--- src/rtl/tdc_pkg.sv ---
// Shared types and helpers for the tapped-delay-line TDC blocks.
package tdc_pkg;

    typedef enum logic [2:0] {
        ST_IDLE    = 3'd0,
        ST_CLEAR   = 3'd1,
        ST_LAUNCH  = 3'd2,
        ST_SETTLE  = 3'd3,
        ST_CAPTURE = 3'd4,
        ST_DONE    = 3'd5
    } tdc_state_e;

    // Tap-count width: must hold every value 0..n_delay inclusive.
    function automatic int tdc_code_w(input int n_delay);
        return $clog2(n_delay) + 1;
    endfunction

endpackage

--- src/rtl/tdc_therm_decode.sv ---
// Thermometer-code decoder: tap count plus bubble and saturation flags.
module tdc_therm_decode
    import tdc_pkg::*;
#(
    parameter int N_DELAY = 32,
    parameter int CODE_W  = tdc_code_w(N_DELAY)
) (
    input  logic [N_DELAY-1:0] code_i,
    output logic [CODE_W-1:0]  cnt_o,
    output logic               bubble_o,
    output logic               sat_o
);

    always_comb begin
        cnt_o = '0;
        for (int i = 0; i < N_DELAY; i++) begin
            cnt_o = cnt_o + CODE_W'(code_i[i]);
        end
    end

    // A clean code is 0..01..1; adding one then clears every set bit.
    assign bubble_o = (code_i & (code_i + N_DELAY'(1))) != '0;
    assign sat_o    = &code_i;

endmodule

--- src/rtl/tdc_meas_ctrl.sv ---
// Measurement sequencer: runs 2^LOG_AVG clear/launch/settle/capture cycles
// on the delay line and returns sum/min/max of the decoded tap counts.
//
// state   | meaning
// --------+-----------------------------------------------------------
// IDLE    | line held clear, waiting for a request
// CLEAR   | one cycle of clear before each launch
// LAUNCH  | start edge into the delay line
// SETTLE  | start held SETTLE_CYC cycles while the edge propagates
// CAPTURE | code sampled and folded into the accumulators
// DONE    | result presented until consumed
module tdc_meas_ctrl
    import tdc_pkg::*;
#(
    parameter int N_DELAY    = 32,
    parameter int CODE_W     = tdc_code_w(N_DELAY),
    parameter int SETTLE_CYC = 2,
    parameter int LOG_AVG    = 2,
    parameter int SUM_W      = CODE_W + LOG_AVG
) (
    input  logic               clk_i,
    input  logic               rst_n_i,
    input  logic               req_valid_i,
    output logic               req_ready_o,
    output logic               tdc_clear_o,
    output logic               tdc_start_o,
    input  logic [N_DELAY-1:0] tdc_code_i,
    output logic               res_valid_o,
    input  logic               res_ready_i,
    output logic [SUM_W-1:0]   res_sum_o,
    output logic [CODE_W-1:0]  res_min_o,
    output logic [CODE_W-1:0]  res_max_o,
    output logic               res_bubble_o,
    output logic               res_sat_o
);

    localparam int SMP_W    = (LOG_AVG > 0) ? LOG_AVG : 1;
    localparam int SET_W    = (SETTLE_CYC > 1) ? $clog2(SETTLE_CYC) : 1;
    localparam int SET_LOAD = (SETTLE_CYC > 0) ? SETTLE_CYC - 1 : 0;

    localparam logic [SMP_W-1:0] SMP_LAST = SMP_W'((1 << LOG_AVG) - 1);

    tdc_state_e          state_q, state_d;
    logic [SMP_W-1:0]    smp_cnt_q, smp_cnt_d;
    logic [SET_W-1:0]    set_cnt_q, set_cnt_d;
    logic [SUM_W-1:0]    sum_q, sum_d;
    logic [CODE_W-1:0]   min_q, min_d;
    logic [CODE_W-1:0]   max_q, max_d;
    logic                bubble_q, bubble_d;
    logic                sat_q, sat_d;

    logic [CODE_W-1:0]   dec_cnt;
    logic                dec_bubble;
    logic                dec_sat;

    tdc_therm_decode #(
        .N_DELAY (N_DELAY),
        .CODE_W  (CODE_W)
    ) u_decode (
        .code_i   (tdc_code_i),
        .cnt_o    (dec_cnt),
        .bubble_o (dec_bubble),
        .sat_o    (dec_sat)
    );

    always_comb begin
        state_d     = state_q;
        smp_cnt_d   = smp_cnt_q;
        set_cnt_d   = set_cnt_q;
        sum_d       = sum_q;
        min_d       = min_q;
        max_d       = max_q;
        bubble_d    = bubble_q;
        sat_d       = sat_q;
        req_ready_o = 1'b0;
        tdc_clear_o = 1'b1;
        tdc_start_o = 1'b0;
        res_valid_o = 1'b0;

        case (state_q)
            ST_IDLE: begin
                req_ready_o = 1'b1;
                if (req_valid_i) begin
                    sum_d     = '0;
                    min_d     = '1;
                    max_d     = '0;
                    bubble_d  = 1'b0;
                    sat_d     = 1'b0;
                    smp_cnt_d = '0;
                    state_d   = ST_CLEAR;
                end
            end
            ST_CLEAR: begin
                state_d = ST_LAUNCH;
            end
            ST_LAUNCH: begin
                tdc_clear_o = 1'b0;
                tdc_start_o = 1'b1;
                set_cnt_d   = SET_W'(SET_LOAD);
                state_d     = (SETTLE_CYC > 0) ? ST_SETTLE : ST_CAPTURE;
            end
            ST_SETTLE: begin
                tdc_clear_o = 1'b0;
                tdc_start_o = 1'b1;
                if (set_cnt_q == '0) begin
                    state_d = ST_CAPTURE;
                end else begin
                    set_cnt_d = set_cnt_q - SET_W'(1);
                end
            end
            ST_CAPTURE: begin
                tdc_clear_o = 1'b0;
                tdc_start_o = 1'b1;
                sum_d       = sum_q + SUM_W'(dec_cnt);
                min_d       = (dec_cnt < min_q) ? dec_cnt : min_q;
                max_d       = (dec_cnt > max_q) ? dec_cnt : max_q;
                bubble_d    = bubble_q | dec_bubble;
                sat_d       = sat_q | dec_sat;
                if (smp_cnt_q == SMP_LAST) begin
                    state_d = ST_DONE;
                end else begin
                    smp_cnt_d = smp_cnt_q + SMP_W'(1);
                    state_d   = ST_CLEAR;
                end
            end
            ST_DONE: begin
                res_valid_o = 1'b1;
                if (res_ready_i) begin
                    state_d = ST_IDLE;
                end
            end
            default: begin
                state_d = ST_IDLE;
            end
        endcase
    end

    always_ff @(posedge clk_i) begin
        if (!rst_n_i) begin
            state_q   <= ST_IDLE;
            smp_cnt_q <= '0;
            set_cnt_q <= '0;
            sum_q     <= '0;
            min_q     <= '1;
            max_q     <= '0;
            bubble_q  <= 1'b0;
            sat_q     <= 1'b0;
        end else begin
            state_q   <= state_d;
            smp_cnt_q <= smp_cnt_d;
            set_cnt_q <= set_cnt_d;
            sum_q     <= sum_d;
            min_q     <= min_d;
            max_q     <= max_d;
            bubble_q  <= bubble_d;
            sat_q     <= sat_d;
        end
    end

    assign res_sum_o    = sum_q;
    assign res_min_o    = min_q;
    assign res_max_o    = max_q;
    assign res_bubble_o = bubble_q;
    assign res_sat_o    = sat_q;

endmodule

--- config.mk ---
export PLATFORM = ihp-sg13g2
export DESIGN_NAME = tdc_meas_ctrl
export DESIGN_NICKNAME = d
export VERILOG_FILES = /design/src/rtl/tdc_pkg.sv /design/src/rtl/tdc_therm_decode.sv /design/src/rtl/tdc_meas_ctrl.sv
export SDC_FILE = /design/constraint.sdc
export NUM_CORES = 1
export LEC_CHECK = 0
export ABC_AREA = 1
export BUFFER_PORTS_ARGS = -buffer_cell sg13g2_buf_2
export CAP_MARGIN = 20
export CORE_ASPECT_RATIO = 0.75
export CORE_MARGIN = 22
export CORE_UTILIZATION = 52
export DETAILED_ROUTE_END_ITERATION = 16
export GPL_ROUTABILITY_DRIVEN = 0
export GPL_TIMING_DRIVEN = 0
export PLACE_DENSITY_LB_ADDON = 0.08
export SLEW_MARGIN = 10
export SYNTH_ARGS = -nofsm -noshare
export SYNTH_HDL_FRONTEND = slang
export SYNTH_SLANG_ARGS = --single-unit
--- constraint.sdc ---
create_clock -name clk_i -period 8.15 [get_ports clk_i]
set_input_delay 0 -clock clk_i [delete_from_list [all_inputs] [get_ports clk_i]]
set_output_delay 0 -clock clk_i [all_outputs]
set_load 0.005 [all_outputs]
==> metrics.csv, run 1 <==
metric,value,unit
dieArea,21500,sq um
synthToLayoutAreaGrowth,15.7,%
grt_pass1_vias,3298,
drv_fanout,0,
min_period_over_period,38.7,%
synth.distinct_cells,28,
setup_slack,5.00,ns
path_buf_inv,4,
drv_slew,0,
syn_avg_cell_area,11.1,sq um
grt_first_pass_wirelength,19400,um
r2r_slack,6.37,ns
end_kind,register,
final_cell_area,6300,sq um
arrival,3.24,ns
postCtsHoldBufs,0,
drtAntennaViolNets,0,
fmax,0.317,GHz
final_util,61.6,%
holdWs,0.0591,ns
numCtsBuffers,5,
cp-start-kind,input port,
post-place-ws,4.79,ns
final_layout_size_suffix_gt1_share,20.4,%
start_util,53.2,%
netlist_area,5440,sq um
worstRegToRegCells,12,
yosysTopAreaCell,dfrbpq_1,
r2r-end,res_max_o[2],
vdd_drop_max,3.17,mV
ys_ff_latch,28,
die-height,133,um
place_area,6220,sq um
post-route-min-period,3.15,ns
tap_cells,0,
drc,0,
syn_inst,489,
critical_path_depth,34,
grt_usage,7.79,%
ys_warn_count,1,
clk_pin_slew,0.05,ns
initialDrtViolationCount,160,
crit_path_end,res_max_o[2],
crit_start,tdc_code_i[1],
critical_path.max_fanout,7,
rows,23,
wl_metal2,6270,um
placed_cells,582,
p_leak,267,nW
hold_class,in -> reg,
reg2reg_from,state_q[2],
cts_tree,built,
routedWlPerCell,20.7,um
p_per_area,130,nW/um^2
path_delay_family,simple AND/OR/NAND/NOR gates,
core_area,10200,sq um
ios,62,
htreeDepth,2,
worst_slew_pin_slew,0.248,ns
nets,625,
wl_metal4,269,um
cts_resized,0,
clock-sinks,28,
cts_root_buf,buf_4,
worstSetupPathType,in -> reg,
timing.final.hold_violations,0,
crit_top_cell,nand2_1,
postCtsSetupBuffers,0,
vias_per_cell,5.46,
cts_buffer_depth,2,
grt_max_degree,9,
maxCapViolations,0,
io_buffers,60,
slowest_delay,0.22,ns
vias,3203,
clock_latency,0.20,ns
cp_data_required_time,8.23,ns
synthTopCellsByArea,"dfrbpq_1, nand2_1, nand3_1, inv_1, xnor2_1",
finalSetupViolCount,0,
gr-total-overflow,0,
dieWidth,162,um
max_slew_margin,90.1,%
yosys.area.top_type_share,25.2,%
first_pass_iters,4,
setup_tns,0,ns
grt_setup_unrepaired,false,
finClkSkew,0.00518,ns
hpwl,10500,um
antenna_cells,0,
outcome,completed,
power.total,0.816,mW
synth_seq_area_share,25.2,%
final_cells,587,
routed_wl,12200,um
antenna_found_initial,0,
crit_slowest_cell,nand3_1,
wl_metal3,5630,um
==> final cells by class <==
| class | count | area [sq um] |
|---|---|---|
| Fill cell | 602 | 3930 |
| Multi-Input combinational cell | 374 | 3540 |
| Sequential cell | 28 | 1370 |
| Timing Repair Buffer | 66 | 588 |
| Inverter | 77 | 426 |
| Tie cell | 28 | 203 |
| Buffer | 9 | 98.0 |
| Clock buffer | 5 | 72.6 |
==> cell families after synthesis <==
| logic type | Yosys count | share of synthesized area, % |
|---|---|---|
| simple gates | 261 | 41.3 |
| compound gates | 78 | 14.3 |
| xor+xnor | 35 | 9.34 |
| other cells | 1 | 0.133 |
| flops | 28 | 25.2 |
| buf+inv | 86 | 9.64 |
==> cells in the mapped netlist (all sizes together) <==
cell type / number
nand2b: 14
nand4: 6
and2: 5
a22oi: 11
buf: 9
nand3b: 4
xor2: 8
nor2: 52
xnor2: 27
nand3: 50
o21ai: 15
inv: 77
or2: 2
nand2: 112
a221oi: 1
a21o: 1
nor2b: 10
nor3: 6
dfrbpq: 28
a21oi: 50
tiehi: 1
==> flip-flops by register name, summed over array words and instances, names as in the netlist <==
register,flops
res_sum_o,8
res_min_o,6
res_max_o,6
state_q,3
res_sat_o,1
set_cnt_q,1
res_bubble_o,1
smp_cnt_q,2
==> worst register-to-register path, stage delays in order (launching register included) <==
cell and delay, ns:
dfrbpq_1 0.18, buf_1 0.12, nor3_1 0.17, nand2b_1 0.14, nand2_1 0.06, buf_1 0.10
buf_1 0.19, inv_1 0.20, buf_1 0.14, buf_1 0.17, nand3_1 0.07, nand2_1 0.08
nor2_2 0.05
==> where the power goes <==
| part | total (mW) | internal (mW) | switching, mW |
|---|---|---|---|
| Sequential | 0.206 | 0.198 | 0.00713 |
| Clock | 0.0523 | 0.0228 | 0.0293 |
| Combinational | 0.558 | 0.196 | 0.362 |
==> worst min-delay path by stage <==
stage	from	end	slack (ns)	cells past startpoint
floorplan	req_valid_i	smp_cnt_q[1]	0.16	3
global placement	res_sat_o	res_sat_o	0.25	1
global route	req_valid_i	smp_cnt_q[1]	0.07	4
detailed placement	res_sat_o	res_sat_o	0.25	1
CTS	rst_n_i	res_sum_o[0]	0.06	3
finish	rst_n_i	res_sum_o[0]	0.06	3
==> placed cells by master, fill, tap and decap left out <==
| master | n |
|---|---|
| xnor2_1 | 27 |
| a22oi_1 | 11 |
| nor2_2 | 14 |
| a21oi_2 | 8 |
| a21oi_1 | 42 |
| o21ai_1 | 15 |
| nor2b_1 | 9 |
| inv_2 | 4 |
| a221oi_1 | 1 |
| a21o_1 | 1 |
| buf_8 | 2 |
| nand2_1 | 88 |
| nand2b_2 | 2 |
| nor2b_2 | 1 |
| nand4_1 | 6 |
| inv_1 | 73 |
| buf_2 | 60 |
| nand2b_1 | 12 |
| tiehi | 28 |
| nor2_1 | 38 |
| dfrbpq_1 | 28 |
| nand3b_1 | 4 |
| nor3_1 | 6 |
| and2_1 | 5 |
| buf_4 | 5 |
| or2_1 | 2 |
| nand2_2 | 24 |
| nand3_1 | 50 |
| buf_1 | 13 |
| xor2_1 | 8 |
==> metal layers <==
metal	vias up	share of wire (%)	global-route usage [%]
Metal1	1748	-	-
Metal2	1374	52	18.3
Metal3	79	46	13.4
Metal4	2	2.2	0
Metal5	-	0.049	0
No activity file was read; power rests on OpenSTA's default activity.
==> run 2, diff against run 1 <==
==> constraint.sdc (replaced) <==
create_clock -name clk_i -period 3 [get_ports clk_i]
set_input_delay 0 -clock clk_i [delete_from_list [all_inputs] [get_ports clk_i]]
set_output_delay 0 -clock clk_i [all_outputs]
set_load 0.005 [all_outputs]
==> run 2 against run 1 <==
  * The flow now finishes with violations (negative setup slack)
  * Setup slack got worse by 5.1 ns
  * Critical path depth rose by 4
  * Sequential share of layout area fell by 1.5 points
  * Largest cell class unchanged
==> metrics.csv, run 2 (synthesis gave the netlist of run 1 again) <==
metric,value,unit,change
outcome,"complete, but fails checks",,was completed
violations,negative setup slack,,
post-route-min-period,3.09,ns,
first_pass_iters,4,,unchanged
crit_slowest_cell,xor2_1,,was nand3_1
die-height,133,um,unchanged
cts_root_buf,buf_4,,unchanged
final_cell_area,6770,sq um,was 6300 sq um
grt_max_degree,9,,unchanged
finClkSkew,0.00690,ns,was 0.00518 ns
final_cell_mix,"nand2_1, inv_1, buf_2, buf_1, nand3_1",,"was nand2_1, inv_1, buf_2, nand3_1, a21oi_1"
holdWs,0.0576,ns,was 0.0591 ns
final_layout_size_suffix_gt1_share,23.3,%,was 20.4%
critical_path.max_fanout,7,,unchanged
end_kind,register,,unchanged
start_util,53.2,%,unchanged
max_slew_margin,90.2,%,was 90.1%
dieWidth,162,um,unchanged
worstSetupPathType,in -> reg,,unchanged
grt_usage,8.02,%,was 7.79%
clock-sinks,28,,unchanged
hpwl,10500,um,unchanged
rows,23,,unchanged
slowest_delay,0.17,ns,was 0.22 ns
path_buf_inv,7,,was 4
grt_pass1_vias,3390,,"was 3,298"
grt_setup_unrepaired,true,,was false
p_per_area,379,nW/um^2,was 130 nW/um^2
antenna_found_initial,0,,unchanged
drv_slew,0,,unchanged
dieArea,21500,sq um,unchanged
cp-start-kind,input port,,unchanged
largest_reg_flops,8,,unchanged
fmax,0.324,GHz,
routedWlPerCell,20.6,um,was 20.7 um
vdd_drop_max,11.3,mV,was 3.17 mV
cts_buffer_depth,2,,unchanged
cts_tree,built,,unchanged
clock_latency,0.20,ns,about the same
hold_class,in -> reg,,unchanged
routed_wl,13000,um,"was 12,200 um"
finalSetupViolCount,15,,was 0
grt_first_pass_wirelength,20000,um,"was 19,400 um"
setup_slack,-0.0856,ns,was 5.00 ns
postCtsHoldBufs,0,,unchanged
arrival,3.16,ns,was 3.24 ns
path_delay_family,simple AND/OR/NAND/NOR gates,,unchanged
cp_data_required_time,3.07,ns,was 8.23 ns
antenna_cells,0,,unchanged
drv_fanout,0,,unchanged
p_leak,242,nW,was 267 nW
initialDrtViolationCount,163,,was 160
worst_slew_pin_slew,0.245,ns,was 0.248 ns
numCtsBuffers,5,,unchanged
core_area,10200,sq um,unchanged
htreeDepth,2,,unchanged
drc,0,,unchanged
ios,62,,unchanged
io_buffers,60,,unchanged
nets,670,,was 625
vias,3429,,"was 3,203"
maxCapViolations,0,,unchanged
final_common_cell,nand2_1,,unchanged
drtAntennaViolNets,0,,unchanged
tap_cells,0,,unchanged
place_area,6220,sq um,unchanged
timing.final.hold_violations,0,,unchanged
min_period_over_period,103,%,
crit_top_cell,nand2_2,,was nand2_1
final_cells,632,,was 587
vias_per_cell,5.43,,was 5.46
synthToLayoutAreaGrowth,24.5,%,was 15.7%
clk_pin_slew,0.05,ns,about the same
gr-total-overflow,0,,unchanged
placed_cells,582,,unchanged
[run 2: cell types whose count changed in the layout (fill, tap and decap cells not counted), sizes merged]
cell	before	now
buf	80	125
[run 2: path summary, 6_finish.rpt]
check / start / endpoint / slack (ns) / cells after the start
max: tdc_code_i[1] / res_min_o[4] / -0.09 / 38
min: rst_n_i / res_sum_o[0] / 0.06 / 3
max reg2reg: state_q[2] / res_max_o[2] / 1.21 / 12
min reg2reg: smp_cnt_q[1] / smp_cnt_q[1] / 0.31 / 2
[run 2: final cells by class]
class / count / area [sq um]
plain buffers: 9 / 98.0
inverters: 77 / 432
flip-flops and latches: 28 / 1370
clock buffers: 5 / 72.6
repair buffers: 111 / 980
tie cells: 28 / 203
fillers: 585 / 3450
multi-input cells: 374 / 3620
[run 2: worst min-delay path, delay by kind of cell]
kind / cells / cell delay (ns)
compound gates: 2 / 0.09
buf+inv: 1 / 0.13
[run 2: metal layers]
layer,wire (um),up-vias,track usage [%]
Metal1,-,1840,-
Metal2,6790,1490,19.1
Metal3,5870,99,13.6
Metal4,380,0,0
Metal5,0,-,0
[run 2: stage by stage]
| step | setup TNS (ns) | setup slack, ns | util (%) | power (mW) |
|---|---|---|---|---|
| 2_1_floorplan | 0 | 0.295 | - | 1.73 |
| 3_3_place_gp | -2.00 | -0.184 | 60.4 | 1.99 |
| 3_5_place_dp | -5.14 | -0.361 | 60.9 | 2.06 |
| 4_1_cts | 0 | 0.00352 | 64.1 | 2.32 |
| 5_1_grt | -5.93 | -0.408 | 66.2 | 2.76 |
| 6_report | -0.924 | -0.0856 | 66.2 | 2.57 |
[run 2: power breakdown]
group,switching (mW),internal [mW]
Combinational,1.15,0.720
Clock,0.0815,0.0619
Sequential,0.0199,0.539
Total,1.25,1.32
[run 2: what timing repair did]
item                                    in CTS  in global routing
endpoints found under the setup margin      15                 19
cloned                                       0                  0
resized for setup                            7                 17
pin swaps                                   18                 27
setup buffers                               25                 21
==> run 3, diff against run 2 <==
--- a/config.mk
+++ b/config.mk
@@ -11,10 +11,12 @@
 export CORE_ASPECT_RATIO = 0.75
 export CORE_MARGIN = 22
 export CORE_UTILIZATION = 52
+export CTS_BUF_LIST = sg13g2_buf_2 sg13g2_buf_4 sg13g2_buf_8
 export DETAILED_ROUTE_END_ITERATION = 16
 export GPL_ROUTABILITY_DRIVEN = 0
 export GPL_TIMING_DRIVEN = 0
 export PLACE_DENSITY_LB_ADDON = 0.08
+export REMOVE_ABC_BUFFERS = 1
 export SLEW_MARGIN = 10
 export SYNTH_ARGS = -nofsm -noshare
 export SYNTH_HDL_FRONTEND = slang
==> run 3 against run 2 <==
  * The run still ends with negative setup slack unresolved
  * Die area unchanged
  * Critical endpoint is now res_sum_o[7]
  * Critical path type unchanged
  * Global-route usage fell by 0.12 points
  * Setup slack got worse by 0.046 ns
  * Clock-buffer cell count is the same
==> metrics.csv, run 3 (synthesis gave the netlist of run 1 again) <==
metric,value,unit,change
outcome,"complete, but fails checks",,unchanged
violations,negative setup slack,,unchanged
placed_cells,578,,was 582
die-height,133,um,unchanged
min_period_over_period,104,%,was 103%
crit_top_cell,nand2_2,,unchanged
worstSetupPathType,in -> reg,,unchanged
r2r-end,res_max_o[3],,was res_max_o[2]
reg2reg_from,state_q[1],,was state_q[2]
post-route-min-period,3.13,ns,was 3.09 ns
vias_per_cell,5.47,,was 5.43
timing.final.hold_violations,0,,unchanged
dieArea,21500,sq um,unchanged
grt_first_pass_wirelength,20000,um,about the same
min_from,req_valid_i,,was rst_n_i
drtAntennaViolNets,0,,unchanged
maxCapViolations,0,,unchanged
synthToLayoutAreaGrowth,28.3,%,was 24.5%
min_path_cells,4,,was 3
r2r_slack,1.27,ns,was 1.21 ns
grt_pass1_vias,3334,,"was 3,390"
clk_pin_slew,0.05,ns,about the same
cts_root_buf,buf_4,,unchanged
vdd_drop_max,18.5,mV,was 11.3 mV
fmax,0.319,GHz,was 0.324 GHz
fillers,571,,was 585
wl_metal2,6730,um,was 6790 um
tap_cells,0,,unchanged
final_cells,647,,was 632
drv_slew,0,,unchanged
rows,23,,unchanged
drc,0,,unchanged
worstRegToRegCells,11,,was 12
initialDrtViolationCount,198,,was 163
htreeDepth,2,,unchanged
p_per_area,413,nW/um^2,was 379 nW/um^2
routedWlPerCell,20.6,um,about the same
vias,3538,,"was 3,429"
worstHoldEndpoint,smp_cnt_q[1],,was res_sum_o[0]
cp-start-kind,input port,,unchanged
drv_fanout,0,,unchanged
dieWidth,162,um,unchanged
cts_buffer_depth,2,,unchanged
setup_slack,-0.131,ns,was -0.0856 ns
hpwl,10300,um,"was 10,500 um"
wl_metal3,5840,um,was 5870 um
clock_latency,0.20,ns,about the same
end_kind,register,,unchanged
grt_setup_unrepaired,true,,unchanged
ios,62,,unchanged
cp_data_required_time,3.08,ns,was 3.07 ns
start_util,53.2,%,unchanged
multi_input_area,3650,sq um,was 3620 sq um
finalSetupViolCount,16,,was 15
finClkSkew,0.00525,ns,was 0.00690 ns
cts_tree,built,,unchanged
grt_max_degree,9,,unchanged
hold_class,in -> reg,,unchanged
holdWs,0.0669,ns,was 0.0576 ns
post-place-ws,-0.377,ns,was -0.361 ns
place_area,6160,sq um,was 6220 sq um
largest_reg_flops,8,,unchanged
final-seq-area,1370,sq um,unchanged
p_leak,233,nW,was 242 nW
worst_slew_pin_slew,0.203,ns,was 0.245 ns
antenna_cells,0,,unchanged
clock-sinks,28,,unchanged
power.total,2.88,mW,was 2.57 mW
slowest_delay,0.22,ns,was 0.17 ns
final_layout_size_suffix_gt1_share,25.3,%,was 23.3%
core_area,10200,sq um,unchanged
final_common_cell,nand2_1,,unchanged
nets,685,,was 670
wl_metal4,698,um,was 380 um
antenna_found_initial,0,,unchanged
numCtsBuffers,5,,unchanged
grt_usage,7.90,%,was 8.02%
path_buf_inv,5,,was 7
first_pass_iters,4,,unchanged
arrival,3.21,ns,was 3.16 ns
max_slew_margin,91.9,%,was 90.2%
crit_slowest_cell,xor2_1,,unchanged
io_buffers,61,,was 60
final_cell_mix,"nand2_1, inv_1, buf_2, buf_1, nand3_1",,unchanged
path_delay_family,simple AND/OR/NAND/NOR gates,,unchanged
final_cell_area,6980,sq um,was 6770 sq um
routed_wl,13300,um,"was 13,000 um"
gr-total-overflow,0,,unchanged
critical_path.max_fanout,6,,was 7
==> run 3: changes by cell type in the layout (fill, tap and decap cells not counted), moves of 2 or more <==
cell and change:
nand2_2 +4, and2_1 -2, nand2_1 -4, buf_16 +2, and2_2 +2, buf_2 +9, nor2_1 -3, nor2_2 +3
buf_1 +6, buf_4 -2
==> run 3: report_power, final <==
group          internal, mW  switching (mW)  total (mW)
logic                 0.940            1.24        2.18
registers             0.539          0.0207       0.560
clock network        0.0618          0.0783       0.140
==> run 3: worst reg2reg max path, stage delays in order (launching register included) <==
cell	delay (ns)
dfrbpq_1	0.22
nor2_1	0.10
nand2_1	0.21
inv_1	0.18
buf_1	0.21
buf_1	0.22
o21ai_1	0.09
nand2b_2	0.14
buf_2	0.09
nand3_1	0.04
nand2_1	0.07
nor2_2	0.06
==> run 3: cell type report <==
type,instances,area share (%)
Clock buffer,5,1.04
Inverter,77,6.14
Multi-Input combinational cell,374,52.2
Sequential cell,28,19.7
Tie cell,28,2.91
Timing Repair Buffer,135,18.0
==> run 3: routing by layer <==
metal	track usage (%)	part of all wire, %
Metal5	0	0.22
Metal2	19.1	51
Metal4	0.0213	5.2
Metal3	13.2	44
==> run 3: how the worst max path moves through the flow <==
stage	startpoint	cells past startpoint	slack, ns	to
2_1_floorplan	tdc_code_i[0]	33	0.31	res_max_o[5]
3_3_place_gp	tdc_code_i[1]	32	-0.19	res_max_o[0]
3_5_place_dp	tdc_code_i[1]	32	-0.38	res_max_o[2]
4_1_cts	tdc_code_i[1]	38	0.003	res_sum_o[7]
5_1_grt	tdc_code_i[0]	35	-0.37	res_sum_o[7]
6_report	tdc_code_i[1]	36	-0.13	res_sum_o[7]
==> run 3: metrics by stage <==
step	TNS, ns	util [%]
finish	-1.76	68.3
floorplan	0	-
CTS	0	63.9
global route	-5.70	68.3
detailed placement	-5.09	60.3
global placement	-2.15	59.6
==> run 3: what timing repair did <==
item / CTS / global route
setup buffers: 32 / 31
pin swaps: 27 / 49
resized for setup: 5 / 35
cloned: 0 / 0
hold buffers: 1 / 0
hold endpoints to repair: 1 / 0
endpoints found under the setup margin: 15 / 18
